This design was run with modified .lib files in place of the original ASAP7 PDK's. Gate delays, capacitances and power were changed (see the excerpt below), so these are not the results of the original ASAP7. The PDK's .lef, .gds and wire RC files are unchanged.

`src/rtl/ptr_sync_gen.sv`:
```
// ptr_sync_gen: gray-code pointer synchroniser with binary decode, advance delta and change pulse.
// Define GRAY_CHECK_EN to build the sticky multi-bit gray transition checker.
module ptr_sync_gen #(
    parameter int SIZE   = 4,
    parameter int STAGES = 2
) (
    input  logic            clk,
    input  logic            rst,
    input  logic [SIZE-1:0] bin_ptr_in,
    input  logic            err_clr,
    output logic [SIZE-1:0] sync_gray_ptr_out,
    output logic [SIZE-1:0] sync_bin_ptr_out,
    output logic [SIZE-1:0] ptr_delta,
    output logic            ptr_changed,
    output logic            err_multi_bit
);
    logic [SIZE-1:0] gray_q;
    logic [SIZE-1:0] s [1:STAGES];
    logic [SIZE-1:0] dec;

    assign sync_gray_ptr_out = s[STAGES];

    // Each binary bit is the parity of the gray bits at and above it.
    always_comb begin
        dec = '0;
        for (int i = 0; i < SIZE; i++) dec[i] = ^(sync_gray_ptr_out >> i);
    end

    always_ff @(posedge clk) begin
        if (rst) begin
            gray_q <= '0;
            for (int k = 1; k <= STAGES; k++) s[k] <= '0;
            sync_bin_ptr_out <= '0;
            ptr_delta <= '0;
            ptr_changed <= 1'b0;
        end else begin
            gray_q <= bin_ptr_in ^ (bin_ptr_in >> 1);
            s[1] <= gray_q;
            for (int k = 2; k <= STAGES; k++) s[k] <= s[k-1];
            sync_bin_ptr_out <= dec;
            ptr_delta <= dec - sync_bin_ptr_out;
            ptr_changed <= dec != sync_bin_ptr_out;
        end
    end

`ifdef GRAY_CHECK_EN
    logic [SIZE-1:0] prev_gray;
    logic            multi;

    assign multi = $countones(sync_gray_ptr_out ^ prev_gray) > 1;

    // A new violation outranks a clear arriving on the same edge.
    always_ff @(posedge clk) begin
        if (rst) begin
            prev_gray <= '0;
            err_multi_bit <= 1'b0;
        end else begin
            prev_gray <= sync_gray_ptr_out;
            err_multi_bit <= multi | (err_multi_bit & ~err_clr);
        end
    end
`else
    logic unused_err_clr;
    assign unused_err_clr = err_clr;
    assign err_multi_bit = 1'b0;
`endif
endmodule
```
`config.mk`:
```
export PLATFORM = asap7
export DESIGN_NAME = ptr_sync_gen
export DESIGN_NICKNAME = d
export VERILOG_FILES = /design/src/rtl/ptr_sync_gen.sv
export SDC_FILE = /design/constraint.sdc
export NUM_CORES = 1
export LEC_CHECK = 0
export BUFFER_PORTS_ARGS = -buffer_cell BUFx2_ASAP7_75t_R
export CORE_MARGIN = 1.5
export CORE_UTILIZATION = 55
export CORNER = WC
export DETAILED_ROUTE_END_ITERATION = 10
export HOLD_SLACK_MARGIN = 3.0
export PLACE_DENSITY = 0.79
export SKIP_CTS_REPAIR_TIMING = 1
export SYNTH_ARGS = -nofsm -noshare
export SYNTH_HDL_FRONTEND = slang
export SYNTH_SLANG_ARGS = --single-unit
export WC_NLDM_LIB_FILES = /design/modified/asap7sc7p5t_AO_RVT_SS_nldm_211120.lib /design/modified/asap7sc7p5t_INVBUF_RVT_SS_nldm_220122.lib /design/modified/asap7sc7p5t_OA_RVT_SS_nldm_211120.lib /design/modified/asap7sc7p5t_SIMPLE_RVT_SS_nldm_211120.lib /design/modified/asap7sc7p5t_SEQ_RVT_SS_nldm_220123.lib
```
`constraint.sdc`:
```
# times in ps, capacitances in fF
create_clock -name clk -period 890 [get_ports clk]
set_clock_uncertainty 20 [all_clocks]
set_input_delay 178 -clock clk [delete_from_list [all_inputs] [get_ports clk]]
set_output_delay 178 -clock clk [all_outputs]
set_load 5 [all_outputs]
```
`asap7_excerpts/config.mk`:
```
# Excerpt of asap7/config.mk
# A value set with ?= is a default, which the design's own settings replace.
export DONT_USE_CELLS          = *x1p*_ASAP7* *xp*_ASAP7*
export DONT_USE_CELLS          += SDF* ICG*
export IO_PLACER_H             ?= M4
export IO_PLACER_V             ?= M5
export PLACE_DENSITY ?= 0.60
export MIN_ROUTING_LAYER       ?= M2
export MIN_CLK_ROUTING_LAYER   ?= M4
export MAX_ROUTING_LAYER       ?= M7
```
`asap7_excerpts/tech.lef`:
```
# Excerpt of asap7/lef/asap7_tech_1x_201209.lef
LAYER M2
  TYPE ROUTING ;
  DIRECTION HORIZONTAL ;
  WIDTH 0.018 ;
  PITCH 0.045 0.036 ;
END M2
LAYER M3
  TYPE ROUTING ;
  DIRECTION VERTICAL ;
  PITCH 0.036 ;
  WIDTH 0.018 ;
END M3
LAYER M4
  TYPE ROUTING ;
  DIRECTION HORIZONTAL ;
  PITCH 0.048 ;
  WIDTH 0.024 ;
END M4
LAYER M5
  TYPE ROUTING ;
  DIRECTION VERTICAL ;
  PITCH 0.048 ;
  WIDTH 0.024 ;
END M5
LAYER M6
  TYPE ROUTING ;
  DIRECTION HORIZONTAL ;
  PITCH 0.064 ;
  WIDTH 0.032 ;
END M6
LAYER M7
  TYPE ROUTING ;
  DIRECTION VERTICAL ;
  PITCH 0.064 ;
  WIDTH 0.032 ;
  TYPE ROUTING ;
  DIRECTION VERTICAL ;
END M7
# Excerpt of asap7/lef/asap7sc7p5t_28_R_1x_220121a.lef
SITE asap7sc7p5t
  CLASS CORE ;
  SIZE 0.054 BY 0.270 ;
END asap7sc7p5t
```
`asap7_excerpts/setRC.tcl`:
```
# Excerpt of asap7/setRC.tcl
# Resistance in kohm and capacitance in fF, per um of wire. Final timing uses extracted values instead.
set_layer_rc -layer M2 -resistance 4.62311E-02 -capacitance 1.84542E-01
set_layer_rc -layer M3 -resistance 3.63251E-02 -capacitance 1.53955E-01
set_layer_rc -layer M4 -resistance 2.03083E-02 -capacitance 1.89434E-01
set_layer_rc -layer M5 -resistance 1.93005E-02 -capacitance 1.71593E-01
set_layer_rc -layer M6 -resistance 1.18619E-02 -capacitance 1.76146E-01
set_layer_rc -layer M7 -resistance 1.25311E-02 -capacitance 1.47030E-01
set_wire_rc -signal -resistance 3.23151E-02 -capacitance 1.73323E-01
set_wire_rc -clock -resistance 5.13971E-02 -capacitance 1.44549E-01
```
`asap7_excerpts/modified/cells.lib`:
```
/* modified .lib (not the original values) */
/* An excerpt, not the whole library; the values are the modified ones that the flow read. Cells:
   for some kinds of gate, the type with the most instances after synthesis of run 1. It also covers
   part of the worst setup path after layout of run 1. Delay tables are given for some arcs of that
   path, cut to the rows and columns near its slews and loads. Further tables are examples, with
   their first few index points only. Units and nominal conditions, the same in each file, are given
   once. Everything else is left out. */
/* /design/modified/asap7sc7p5t_AO_RVT_SS_nldm_211120.lib (modified) */
library (asap7sc7p5t_AO_RVT_SS_nldm_211120) {
  delay_model : table_lookup;
  capacitive_load_unit (1,ff);
  leakage_power_unit : "1pW";
  time_unit : "1ps";
  voltage_unit : "1V";
  nom_voltage : 0.63;
  lu_table_template (delay_template_7x7_x1) {
    variable_1 : input_net_transition;
    variable_2 : total_output_net_capacitance;
  }
  cell (AOI21x1_ASAP7_75t_R) {
    area : 0.11664;
    leakage_power () {
      value : 2821.68;
    }
    pin (Y) {
      direction : output;
      function : "(!A1 * !B) + (!A2 * !B)";
      max_capacitance : 23.04;
      timing () {
        related_pin : "A1";
        timing_sense : negative_unate;
        timing_type : combinational;
        cell_rise (delay_template_7x7_x1) {
          index_1 ("5, 10, 20");
          index_2 ("0.36, 0.72");
          values ( \
            "14.2125, 17.1132", \
            "15.6154, 18.5372", \
            "18.2704, 21.3349" \
          );
        }
      }
    }
    pin (A1) {
      direction : input;
      capacitance : 1.35887;
    }
    pin (A2) {
      direction : input;
      capacitance : 1.16866;
    }
    pin (B) {
      direction : input;
      capacitance : 1.40758;
    }
  }
}
/* /design/modified/asap7sc7p5t_INVBUF_RVT_SS_nldm_220122.lib (modified) */
library (asap7sc7p5t_INVBUF_RVT_SS_nldm_211120) {
  lu_table_template (delay_template_7x7_x1) {
    variable_1 : input_net_transition;
    variable_2 : total_output_net_capacitance;
  }
  cell (BUFx2_ASAP7_75t_R) {
    area : 0.0729;
    leakage_power () {
      value : 2640.26;
    }
    pin (Y) {
      direction : output;
      function : "A";
      max_capacitance : 92.16;
      timing () {
        related_pin : "A";
        timing_sense : positive_unate;
        timing_type : combinational;
        cell_rise (delay_template_7x7_x1) {
          index_1 ("40, 80");
          index_2 ("2.88, 5.76, 11.52");
          values ( \
            "50.815, 62.526, 85.0395", \
            "63.3272, 75.1916, 97.8638" \
          );
        }
      }
    }
    pin (A) {
      direction : input;
      capacitance : 0.61793;
    }
  }
  cell (INVx1_ASAP7_75t_R) {
    area : 0.04374;
    leakage_power () {
      value : 1357.74;
    }
    pin (Y) {
      direction : output;
      function : "!A";
      max_capacitance : 46.08;
      timing () {
        related_pin : "A";
        timing_sense : negative_unate;
        timing_type : combinational;
        cell_rise (delay_template_7x7_x1) {
          index_1 ("80, 160");
          index_2 ("1.44, 2.88, 5.76");
          values ( \
            "35.6415, 49.4248, 69.8331", \
            "47.3824, 66.6415, 95.2586" \
          );
        }
      }
    }
    pin (A) {
      direction : input;
      capacitance : 0.682944;
    }
  }
}
/* /design/modified/asap7sc7p5t_OA_RVT_SS_nldm_211120.lib (modified) */
library (asap7sc7p5t_OA_RVT_SS_nldm_211120) {
  lu_table_template (delay_template_7x7_x1) {
    variable_1 : input_net_transition;
    variable_2 : total_output_net_capacitance;
  }
  cell (OA21x2_ASAP7_75t_R) {
    area : 0.10206;
    leakage_power () {
      value : 5390.67;
    }
    pin (Y) {
      direction : output;
      function : "(A1 * B) + (A2 * B)";
      max_capacitance : 92.16;
      timing () {
        related_pin : "A1";
        timing_sense : positive_unate;
        timing_type : combinational;
        cell_rise (delay_template_7x7_x1) {
          index_1 ("5, 10");
          index_2 ("1.44, 2.88");
          values ( \
            "37.7466, 44.9994", \
            "39.6605, 46.9233" \
          );
        }
      }
    }
    pin (A1) {
      direction : input;
      capacitance : 0.600216;
    }
    pin (A2) {
      direction : input;
      capacitance : 0.635221;
    }
    pin (B) {
      direction : input;
      capacitance : 0.621981;
    }
  }
}
/* /design/modified/asap7sc7p5t_SIMPLE_RVT_SS_nldm_211120.lib (modified) */
library (asap7sc7p5t_SIMPLE_RVT_SS_nldm_211120) {
  lu_table_template (delay_template_7x7_x1) {
    variable_1 : input_net_transition;
    variable_2 : total_output_net_capacitance;
  }
  power_lut_template (power_template_7x7_x1) {
    variable_1 : input_transition_time;
    variable_2 : total_output_net_capacitance;
  }
  cell (AND2x2_ASAP7_75t_R) {
    area : 0.08748;
    leakage_power () {
      value : 2552.06;
    }
    pin (Y) {
      direction : output;
      function : "(A * B)";
      max_capacitance : 92.16;
      timing () {
        related_pin : "A";
        timing_sense : positive_unate;
        timing_type : combinational;
        cell_rise (delay_template_7x7_x1) {
          index_1 ("5, 10");
          index_2 ("1.44, 2.88, 5.76");
          values ( \
            "24.3652, 29.2507, 37.8555", \
            "25.593, 30.4761, 39.0869" \
          );
        }
      }
    }
    pin (A) {
      direction : input;
      capacitance : 0.398271;
    }
    pin (B) {
      direction : input;
      capacitance : 0.436445;
    }
  }
  cell (FAx1_ASAP7_75t_R) {
    area : 0.20412;
    leakage_power () {
      value : 3391.4;
    }
    pin (CON) {
      direction : output;
      function : "(!A * !B) + (!A * !CI) + (!B * !CI)";
      max_capacitance : 46.08;
      timing () {
        related_pin : "A";
        timing_sense : negative_unate;
        timing_type : combinational;
        cell_rise (delay_template_7x7_x1) {
          index_1 ("5, 10, 20");
          index_2 ("0.72, 1.44, 2.88");
          values ( \
            "23.7998, 31.4135, 46.5132", \
            "25.19, 32.8271, 47.9629", \
            "27.6456, 35.3099, 50.4315" \
          );
        }
      }
    }
    pin (SN) {
      direction : output;
      function : "(A * B * !CI) + (A * !B * CI) + (!A * B * CI) + (!A * !B * !CI)";
      max_capacitance : 46.08;
    }
    pin (A) {
      direction : input;
      capacitance : 1.76549;
    }
    pin (B) {
      direction : input;
      capacitance : 1.93176;
    }
    pin (CI) {
      direction : input;
      capacitance : 1.46591;
    }
  }
  cell (NAND2x1_ASAP7_75t_R) {
    area : 0.08748;
    leakage_power () {
      value : 1427.86;
    }
    pin (Y) {
      direction : output;
      function : "(!A) + (!B)";
      max_capacitance : 46.08;
      timing () {
        related_pin : "A";
        timing_sense : negative_unate;
        timing_type : combinational;
        cell_rise (delay_template_7x7_x1) {
          index_1 ("5, 10");
          index_2 ("0.72, 1.44");
          values ( \
            "15.5491, 20.4795", \
            "17.257, 22.2298" \
          );
        }
      }
    }
    pin (A) {
      direction : input;
      capacitance : 1.12838;
    }
    pin (B) {
      direction : input;
      capacitance : 1.12782;
    }
  }
  cell (NOR2x1_ASAP7_75t_R) {
    area : 0.08748;
    leakage_power () {
      value : 2813.26;
    }
    pin (Y) {
      direction : output;
      function : "(!A * !B)";
      max_capacitance : 46.08;
      timing () {
        related_pin : "A";
        timing_sense : negative_unate;
        timing_type : combinational;
        cell_rise (delay_template_7x7_x1) {
          index_1 ("5, 10, 20");
          index_2 ("0.72, 1.44");
          values ( \
            "13.2475, 17.6651", \
            "14.798, 19.2483", \
            "17.4821, 21.9657" \
          );
        }
      }
      internal_power () {
        related_pin : "B";
        rise_power (power_template_7x7_x1) {
          index_1 ("5, 10");
          index_2 ("0.72, 1.44, 2.88");
          values ( \
            "0.0949034, 0.0962846, 0.097043", \
            "0.0923589, 0.0940156, 0.0954016" \
          );
        }
      }
    }
    pin (A) {
      direction : input;
      capacitance : 0.855587;
    }
    pin (B) {
      direction : input;
      capacitance : 0.869645;
    }
  }
  cell (OR4x1_ASAP7_75t_R) {
    area : 0.10206;
    leakage_power () {
      value : 2365.46;
    }
    pin (Y) {
      direction : output;
      function : "(A) + (B) + (C) + (D)";
      max_capacitance : 46.08;
      timing () {
        related_pin : "A";
        timing_sense : positive_unate;
        timing_type : combinational;
        cell_rise (delay_template_7x7_x1) {
          index_1 ("5, 10, 20");
          index_2 ("0.72, 1.44");
          values ( \
            "13.3399, 16.7168", \
            "14.6367, 18.0142", \
            "17.0834, 20.468" \
          );
        }
      }
    }
    pin (A) {
      direction : input;
      capacitance : 0.603847;
    }
    pin (B) {
      direction : input;
      capacitance : 0.555769;
    }
    pin (C) {
      direction : input;
      capacitance : 0.55138;
    }
    pin (D) {
      direction : input;
      capacitance : 0.572191;
    }
  }
  cell (TIELOx1_ASAP7_75t_R) {
    area : 0.04374;
    leakage_power () {
      value : 2.32384;
    }
    pin (L) {
      direction : output;
      function : "0";
    }
  }
  cell (XNOR2x2_ASAP7_75t_R) {
    area : 0.16038;
    leakage_power () {
      value : 4034.35;
    }
    pin (Y) {
      direction : output;
      function : "(A * B) + (!A * !B)";
      max_capacitance : 92.16;
      timing () {
        related_pin : "A";
        timing_sense : positive_unate;
        timing_type : combinational;
        when : "B";
        cell_rise (delay_template_7x7_x1) {
          index_1 ("5, 10, 20");
          index_2 ("1.44, 2.88, 5.76");
          values ( \
            "22.5581, 26.7212, 33.9144", \
            "23.4943, 27.6589, 34.8527", \
            "25.3394, 29.4964, 36.6925" \
          );
        }
      }
      internal_power () {
        related_pin : "B";
        when : "!A";
        rise_power (power_template_7x7_x1) {
          index_1 ("5, 10, 20");
          index_2 ("1.44, 2.88, 5.76");
          values ( \
            "0.254293, 0.257921, 0.261433", \
            "0.251966, 0.255518, 0.259043", \
            "0.249671, 0.253243, 0.256786" \
          );
        }
      }
    }
    pin (A) {
      direction : input;
      capacitance : 0.902191;
    }
    pin (B) {
      direction : input;
      capacitance : 0.858791;
    }
  }
}
/* /design/modified/asap7sc7p5t_SEQ_RVT_SS_nldm_220123.lib (modified) */
library (asap7sc7p5t_SEQ_RVT_SS_nldm_220123) {
  lu_table_template (delay_template_7x7) {
    variable_1 : input_net_transition;
    variable_2 : total_output_net_capacitance;
  }
  power_lut_template (passive_power_template_7x1) {
    variable_1 : input_transition_time;
  }
  cell (DFFHQNx1_ASAP7_75t_R) {
    area : 0.2916;
    leakage_power () {
      value : 6642.79;
    }
    pin (QN) {
      direction : output;
      function : "IQN";
      max_capacitance : 46.08;
      timing () {
        related_pin : "CLK";
        timing_sense : non_unate;
        timing_type : rising_edge;
        cell_fall (delay_template_7x7) {
          index_1 ("40, 80, 160");
          index_2 ("5.76, 11.52, 23.04");
          values ( \
            "111.915, 140.615, 193.123", \
            "121.688, 150.398, 202.91", \
            "135.415, 164.157, 216.667" \
          );
        }
      }
    }
    pin (CLK) {
      direction : input;
      capacitance : 0.41984;
      internal_power () {
        when : "(!D * !QN)";
        fall_power (passive_power_template_7x1) {
          index_1 ("5, 10");
          values ( \
            "0.302372, 0.300963" \
          );
        }
      }
    }
    pin (D) {
      direction : input;
      capacitance : 0.493242;
    }
    ff (IQN,IQNN) {
      clocked_on : "CLK";
      next_state : "!D";
    }
  }
}
```
The following results are with the modified .lib, not the original.
== Use of the excerpt's cells after synthesis of run 1 ==
Cells by type
  DFFHQNx1: count 21, total area 6.124 um2
  INVx1: count 13, total area 0.569 um2
  NOR2x1: count 12, total area 1.050 um2
  XNOR2x2: count 8, total area 1.283 um2
  AND2x2: count 8, total area 0.700 um2
  OR4x1: count 4, total area 0.408 um2
  BUFx2: count 4, total area 0.292 um2
  OA21x2: count 3, total area 0.306 um2
  NAND2x1: count 3, total area 0.262 um2
  FAx1: count 1, total area 0.204 um2
  AOI21x1: count 1, total area 0.117 um2
  TIELOx1: count 1, total area 0.044 um2
  other types (12): count 23, total area 2.770 um2
  total: count 102, total area 14.128 um2

== Worst setup path after layout of run 1, arc by arc ==
Extracted parasitics: loads include the wires, and delays are computed at the effective capacitance, not at the whole load.
Launch
  path type: register to output
  clock arrival at the launching flip-flop: 84.5 ps
Arcs
  DFFHQNx1: arc CLK -> QN, edge in and out rise -> fall, wire delay to the input 0.0 ps, input transition 60.5 ps, load capacitance 6.56 fF, arc delay 120.5 ps, arrival at the output 205.0 ps
  INVx1: arc A -> Y, edge in and out fall -> rise, wire delay to the input 0.6 ps, input transition 84.7 ps, load capacitance 2.62 fF, arc delay 47.8 ps, arrival at the output 253.5 ps
  BUFx2: arc A -> Y, edge in and out rise -> rise, wire delay to the input 0.1 ps, input transition 58.1 ps, load capacitance 5.22 fF, arc delay 65.7 ps, arrival at the output 319.2 ps
At the end point
  arrival: 320.0 ps
  data required time: 692.0 ps
  path slack: 372.0 ps

The following results are with the modified .lib, not the original.
==> flow_metrics.tcl, run 1 <==
set metrics [dict create \
    ys_seq_area_frac 0.433 \
    hold_ws_ps 38.8 \
    synth_warnings 1 \
    syn_area_per_cell_um2 0.139 \
    cts_tree "done" \
    crit_slowest_cell "DFFHQNx1" \
    dieArea_um2 65.1 \
    m2_length_um 75 \
    finalPower_mw 0.0355 \
    p_per_area_nw_per_um2 2150 \
    cts_buffers 3 \
    synth_nets 110 \
    cap_violations 0 \
    netlist_area_um2 14.1 \
    clock.fmax_mhz 1930 \
    tightest_slew_ps 142 \
    synth_common_cells "DFFHQNx1, INVx1, NOR2x1" \
    gp_congestion 0.483 \
    synthFlopType "DFFHQNx1" \
    synth.most_common_cell "DFFHQNx1" \
    port-buffer-count 18 \
    rsz0062_at_grt "no" \
    cp-start-kind "flip-flop" \
    cp_data_required_time_ps 692 \
    cts_htree_levels 1 \
    cts.sinks 21 \
    m3_wirelength_um 100 \
    grt-ovfl-total 0 \
    wl_per_cell_um 1.28 \
    leakagePower_nw 333 \
    synth_top_area_cell "DFFHQNx1" \
    route.m4.wl_um 16 \
    clk_path_buf_depth 2 \
    slowest_delay_ps 121 \
    peakVddDrop_mv 0.866 \
    die_w_um 8.07 \
    die_h_um 8.07 \
    initial_core_util 0.579 \
    clock_latency_ps 85 \
    yosys-top-cells-area "DFFHQNx1, XNOR2x2, NOR2x1" \
    viasPerCell 5.60 \
    rows 18 \
    routed-via-count 874 \
    grt_usage 0.0396 \
    hold_violations 0 \
    drv_slew 0 \
    status "finished, final reports clean" \
    hold_path_class "flip-flop to flip-flop" \
    yosysUniqueCellTypes 24 \
    drt_iter0_drc 27 \
    n_fill_cell 132 \
    routed_wl_um 200 \
    fin_setup_tns_ps 0 \
    clk_pin_slew_worst_paths_ps 61 \
    max_slew_margin 0.557 \
    first_pass_iters 2 \
    async_reset_ff_frac 0 \
    period_share 0.582 \
    worstPathArrival_ps 320 \
    root_buffer "BUFx2" \
    core_um2 24.4 \
    syn_inst 102 \
    multi_input_area_um2 7.04 \
    grt_pass1_vias 843 \
    grt_max_degree 16 \
    grt_pass1_wl_um 336 \
    synth_seq_cells 21 \
    area_delta_synth_final_pct 16.7 \
    cp_max_fo 7 \
    crit_chain "INVx1, BUFx2" \
    regArea_um2 6.12 \
    setup_viol 0 \
    end_kind "output pin" \
    top_level_ports 21 \
    synth_top_area_share 0.433 \
    drive_above_1_share 0.408 \
    crit_type "flip-flop to output pin" \
    nNetsFinal 129 \
    post-dp-hpwl_um 160 \
    drcViolationCount 0 \
    antennaDiodeCount 0 \
    ant_nets 0 \
    period_needed_ps 518 \
]
## layer usage
metal  part of all wire  GRT usage  up-vias
M5                0.045     0.0176        0
M1                    -          -      356
M4                0.080     0.0192       14
M3                 0.50     0.0820       43
M2                 0.38     0.0740      461
M7                    0          0        -
M6                    0          0        0
## area by class of cell
| type | instances | share of cell area |
|---|---|---|
| multi-input cells | 62 | 0.427 |
| flip-flops and latches | 21 | 0.371 |
| repair buffers | 18 | 0.0796 |
| well taps | 36 | 0.0637 |
| inverters | 14 | 0.0380 |
| clock buffers | 4 | 0.0177 |
| tie cells | 1 | 0.00265 |
## flip-flops by register name, indices dropped and copies added, names as in the netlist
register and count:
gray_q 4, s 8, sync_bin_ptr_out 4, ptr_delta 4, ptr_changed 1
## worst paths after layout
kind	startpoint	to	slack (ps)	cells past startpoint
max	s[2][3]	sync_gray_ptr_out[3]	372	2
max reg2reg	s[2][3]	ptr_delta[2]	489	7
min	gray_q[1]	s[1][1]	39	1
min reg2reg	gray_q[1]	s[1][1]	39	1
## critical path: cells and delay by family, from the launching register on
family   cells  cell delay (ps)
flops        1              121
buf+inv      2              114
## metrics by stage
stage | area [µm²] | worst slack, ps | cells | utilization
6_report | 16.5 | 372 | 156 | 0.676
5_1_grt | 16.5 | 357 | 156 | 0.676
4_1_cts | 16.5 | 370 | 156 | 0.676
3_5_place_dp | 16.2 | 381 | 152 | 0.664
3_3_place_gp | 16.2 | 383 | 152 | 0.664
2_1_floorplan | 14.1 | 460 | 102 | -
## where the power goes
group          internal (mW)  switching (mW)  total [mW]
Combinational        0.00363         0.00543     0.00927
Sequential            0.0160         0.00105      0.0172
Clock                0.00292         0.00615     0.00907
## cells by family after synthesis
logic type | Yosys count | share of synthesized area
simple gates | 41 | 0.280
flops | 21 | 0.433
buf+inv | 18 | 0.0650
xor+xnor | 14 | 0.160
compound gates | 6 | 0.0444
fa+ha+maj | 1 | 0.0144
other cells | 1 | 0.00310
## cells in the final DEF, fill, tap and decap left out, drive strengths merged, types with 4 or more instances in the layout
cell type	count
XOR2	5
DFFHQN	21
INV	14
AND2	8
AND3	4
BUF	22
XNOR2	9
OR4	4
NOR2	12
Power figures use the tool's default switching activity.
==> run 2: changes to the inputs <==
--- a/config.mk
+++ b/config.mk
@@ -7,11 +7,11 @@
 export LEC_CHECK = 0
 export BUFFER_PORTS_ARGS = -buffer_cell BUFx2_ASAP7_75t_R
 export CORE_MARGIN = 1.5
-export CORE_UTILIZATION = 55
+export CORE_UTILIZATION = 49
 export CORNER = WC
 export DETAILED_ROUTE_END_ITERATION = 10
 export HOLD_SLACK_MARGIN = 3.0
-export PLACE_DENSITY = 0.79
+export PLACE_DENSITY = 0.75
 export SKIP_CTS_REPAIR_TIMING = 1
 export SYNTH_ARGS = -nofsm -noshare
 export SYNTH_HDL_FRONTEND = slang
==> constraint.sdc (replaced) <==
# times in ps, capacitances in fF
create_clock -name clk -period 445 [get_ports clk]
set_clock_uncertainty 20 [all_clocks]
set_input_delay 89 -clock clk [delete_from_list [all_inputs] [get_ports clk]]
set_output_delay 89 -clock clk [all_outputs]
set_load 5 [all_outputs]
The following results are with the modified .lib, not the original.
==> flow_metrics.tcl, run 2 (same netlist as run 1, synthesis figures left out) <==
set metrics [dict create \
    rsz0062_at_grt "no" \
    cap_violations 0 \
    cts_buffers 3 \
    root_buffer "BUFx2" \
    grt-ovfl-total 0 \
    top_register "s" \
    drcViolationCount 0 \
    ant_nets 0 \
    grt_max_degree 14 \
    fin_setup_tns_ps 0 \
    nNetsFinal 131 \
    grt_pass1_vias 880 \
    final_cell_area_um2 16.7 \
    leakagePower_nw 337 \
    drv_slew 0 \
    cp-start-kind "flip-flop" \
    cp_data_required_time_ps 336 \
    worstPathArrival_ps 317 \
    largest_reg_flops 8 \
    clk_path_buf_depth 2 \
    place_area_um2 16.3 \
    multi_input_area_um2 7.04 \
    grt_usage 0.0409 \
    cp_max_fo 7 \
    period_share 0.957 \
    dp_cells 155 \
    clock_latency_ps 86 \
    port-buffer-count 18 \
    die_w_um 8.37 \
    peakVddDrop_mv 1.99 \
    cts_tree "done" \
    hold_ws_ps 27.1 \
    fin_cells 160 \
    rows 19 \
    hold_path_class "primary input to flip-flop" \
    first_pass_iters 2 \
    routed-via-count 859 \
    clock.fmax_mhz 2350 \
    routed_wl_um 217 \
    initial_core_util 0.515 \
    final_common_cell "BUFx2" \
    clk_pin_slew_worst_paths_ps 63 \
    hold_violations 0 \
    area_delta_synth_final_pct 18.2 \
    crit_type "flip-flop to output pin" \
    drt_iter0_drc 27 \
    core_um2 27.4 \
    finalPower_mw 0.0707 \
    final_cell_mix "BUFx2, DFFHQNx1, INVx1" \
    setup_viol 0 \
    status "finished, final reports clean" \
    viasPerCell 5.37 \
    period_needed_ps 426 \
    n_fill_cell 151 \
    end_kind "output pin" \
    max_slew_margin 0.587 \
    dieArea_um2 70.0 \
    gp_congestion 0.476 \
    post-dp-hpwl_um 172 \
    p_per_area_nw_per_um2 4240 \
    cts_htree_levels 1 \
    wl_per_cell_um 1.36 \
    grt_pass1_wl_um 360 \
    cts.sinks 21 \
    tightest_slew_ps 132 \
    top_level_ports 21 \
    antennaDiodeCount 0 \
    die_h_um 8.37 \
    drive_above_1_share 0.426 \
    regArea_um2 6.14 \
]
## run 2: cell type report
cell class                 instances  area share
multi-input combinational         62       0.422
sequential                        21       0.368
timing repair buffer              20      0.0873
tap                               38      0.0664
inverter                          14      0.0376
clock buffer                       3      0.0131
clock inverter                     1     0.00349
tie                                1     0.00262
## run 2: worst paths after layout
| check | start | endpoint | slack (ps) | cells after the start |
|---|---|---|---|---|
| worst max register to register | s[2][3] | ptr_delta[2] | 49 | 7 |
| worst min-delay path | bin_ptr_in[0] | gray_q[0] | 27 | 3 |
| worst max-delay path | s[2][3] | sync_gray_ptr_out[3] | 19 | 2 |
| worst min register to register | s[1][0] | s[2][0] | 44 | 1 |
## run 2: metrics by stage
stage	setup WS [ps]	utilization
after CTS	11.7	0.606
final	19.2	0.609
after global routing	5.72	0.609
after floorplan	68.1	-
after global placement	58.7	0.595
after detailed placement	55.6	0.595
## run 2: worst max-delay path, stage by stage (launching register included)
cell	delay, ps
DFFHQNx2	122
INVx1	43
BUFx2	64
## run 2: power breakdown
group | switching, mW | leakage, nW | internal [mW]
logic | 0.0111 | 210 | 0.00740
clock network | 0.0128 | 5.32 | 0.00492
registers | 0.00216 | 121 | 0.0321
total | 0.0260 | 337 | 0.0444
## run 2: per-layer routing
layer	part of all wire	routed length [µm]	global-route usage	vias up
M3	0.53	114	0.0891	39
M7	0	0	0	-
M1	-	-	-	360
M2	0.35	75	0.0741	447
M5	0.041	9	0.0164	0
M4	0.083	18	0.0191	13
M6	0	0	0	0
==> run 3: changes to the inputs <==
--- a/config.mk
+++ b/config.mk
@@ -6,6 +6,7 @@
 export NUM_CORES = 1
 export LEC_CHECK = 0
 export BUFFER_PORTS_ARGS = -buffer_cell BUFx2_ASAP7_75t_R
+export CORE_ASPECT_RATIO = 1.25
 export CORE_MARGIN = 1.5
 export CORE_UTILIZATION = 49
 export CORNER = WC
The following results are with the modified .lib, not the original.
==> flow_metrics.tcl, run 3 (same netlist as run 1, synthesis figures left out) <==
set metrics [dict create \
    cp_data_required_time_ps 336 \
    period_needed_ps 421 \
    hold_violations 0 \
    drv_slew 0 \
    core_um2 26.9 \
    leakagePower_nw 337 \
    cts_buffers 3 \
    hold_path_class "primary input to flip-flop" \
    nNetsFinal 131 \
    post-dp-hpwl_um 174 \
    clk_path_buf_depth 2 \
    die_h_um 9.00 \
    initial_core_util 0.524 \
    p_per_area_nw_per_um2 4200 \
    top_register "s" \
    largest_reg_flops 8 \
    cp_max_fo 7 \
    rsz0062_at_grt "no" \
    root_buffer "BUFx2" \
    clock.fmax_mhz 2380 \
    cp-start-kind "flip-flop" \
    cts.sinks 21 \
    peakVddDrop_mv 1.89 \
    tightest_slew_ps 110 \
    area_delta_synth_final_pct 19.1 \
    final_common_cell "BUFx2" \
    first_pass_iters 2 \
    grt-ovfl-total 0 \
    max_slew_margin 0.656 \
    fin_cells 164 \
    setup_slack_ps 24.2 \
    setup_viol 0 \
    gp_congestion 0.485 \
    antennaDiodeCount 0 \
    status "finished, final reports clean" \
    clock_latency_ps 85 \
    worstPathArrival_ps 312 \
    pre_cts_ws_ps 60.9 \
    dieArea_um2 70.2 \
    port-buffer-count 18 \
    cts_htree_levels 1 \
    grt_usage 0.0386 \
    crit_type "flip-flop to output pin" \
    routed-via-count 863 \
    drive_above_1_share 0.418 \
    finalPower_mw 0.0707 \
    rows 21 \
    ant_nets 0 \
    cts_tree "done" \
    grt_pass1_vias 845 \
    top_level_ports 21 \
    viasPerCell 5.26 \
    clk_pin_slew_worst_paths_ps 58 \
    final_cell_mix "BUFx2, DFFHQNx1, INVx1" \
    grt_pass1_wl_um 342 \
    end_kind "output pin" \
    dp_cells 160 \
    cap_violations 0 \
    grt_max_degree 12 \
    drcViolationCount 0 \
    routed_wl_um 208 \
    die_w_um 7.80 \
    wl_per_cell_um 1.27 \
    period_share 0.946 \
    drt_iter0_drc 33 \
]
run 3: per-stage QoR:
step                hold slack, ps  utilization  area (µm²)  setup TNS, ps
floorplan                     44.6            -        14.1              0
global placement              45.2        0.613        16.5              0
detailed placement            45.5        0.613        16.5              0
CTS                           12.0        0.624        16.8          -14.0
global route                  6.11        0.624        16.8              0
finish                        14.0        0.624        16.8              0
run 3: power by group:
| part | internal [mW] | switching [mW] |
|---|---|---|
| Clock | 0.00583 | 0.0121 |
| Sequential | 0.0320 | 0.00213 |
| Combinational | 0.00737 | 0.0109 |
run 3: routing by layer:
layer	up-vias	share of wire	routed length, µm	global-route usage
M7	-	0	0	0
M6	0	0	0	0
M5	0	0.034	7	0.0180
M4	11	0.091	19	0.0174
M3	36	0.54	112	0.0863
M2	456	0.33	69	0.0656
M1	360	-	-	-
run 3: final timing paths:
path / slack, ps / start / cells past startpoint / to
min reg2reg: 43 / gray_q[1] / 1 / s[1][1]
max reg2reg: 51 / s[2][3] / 7 / ptr_delta[2]
max: 24 / s[2][3] / 2 / sync_gray_ptr_out[3]
min: 14 / bin_ptr_in[3] / 2 / gray_q[3]
run 3: worst max-delay path, stage by stage (launching register included):
cell and delay [ps]:
DFFHQNx1 119, INVx1 50, BUFx3 58
run 3: area by class of cell:
| class | count | area, µm² |
|---|---|---|
| clock buffer | 4 | 0.292 |
| fill | 148 | 10.1 |
| inverter | 14 | 0.627 |
| multi-input combinational | 62 | 7.04 |
| sequential | 21 | 6.12 |
| tap | 42 | 1.22 |
| tie | 1 | 0.0437 |
| timing repair buffer | 20 | 1.47 |
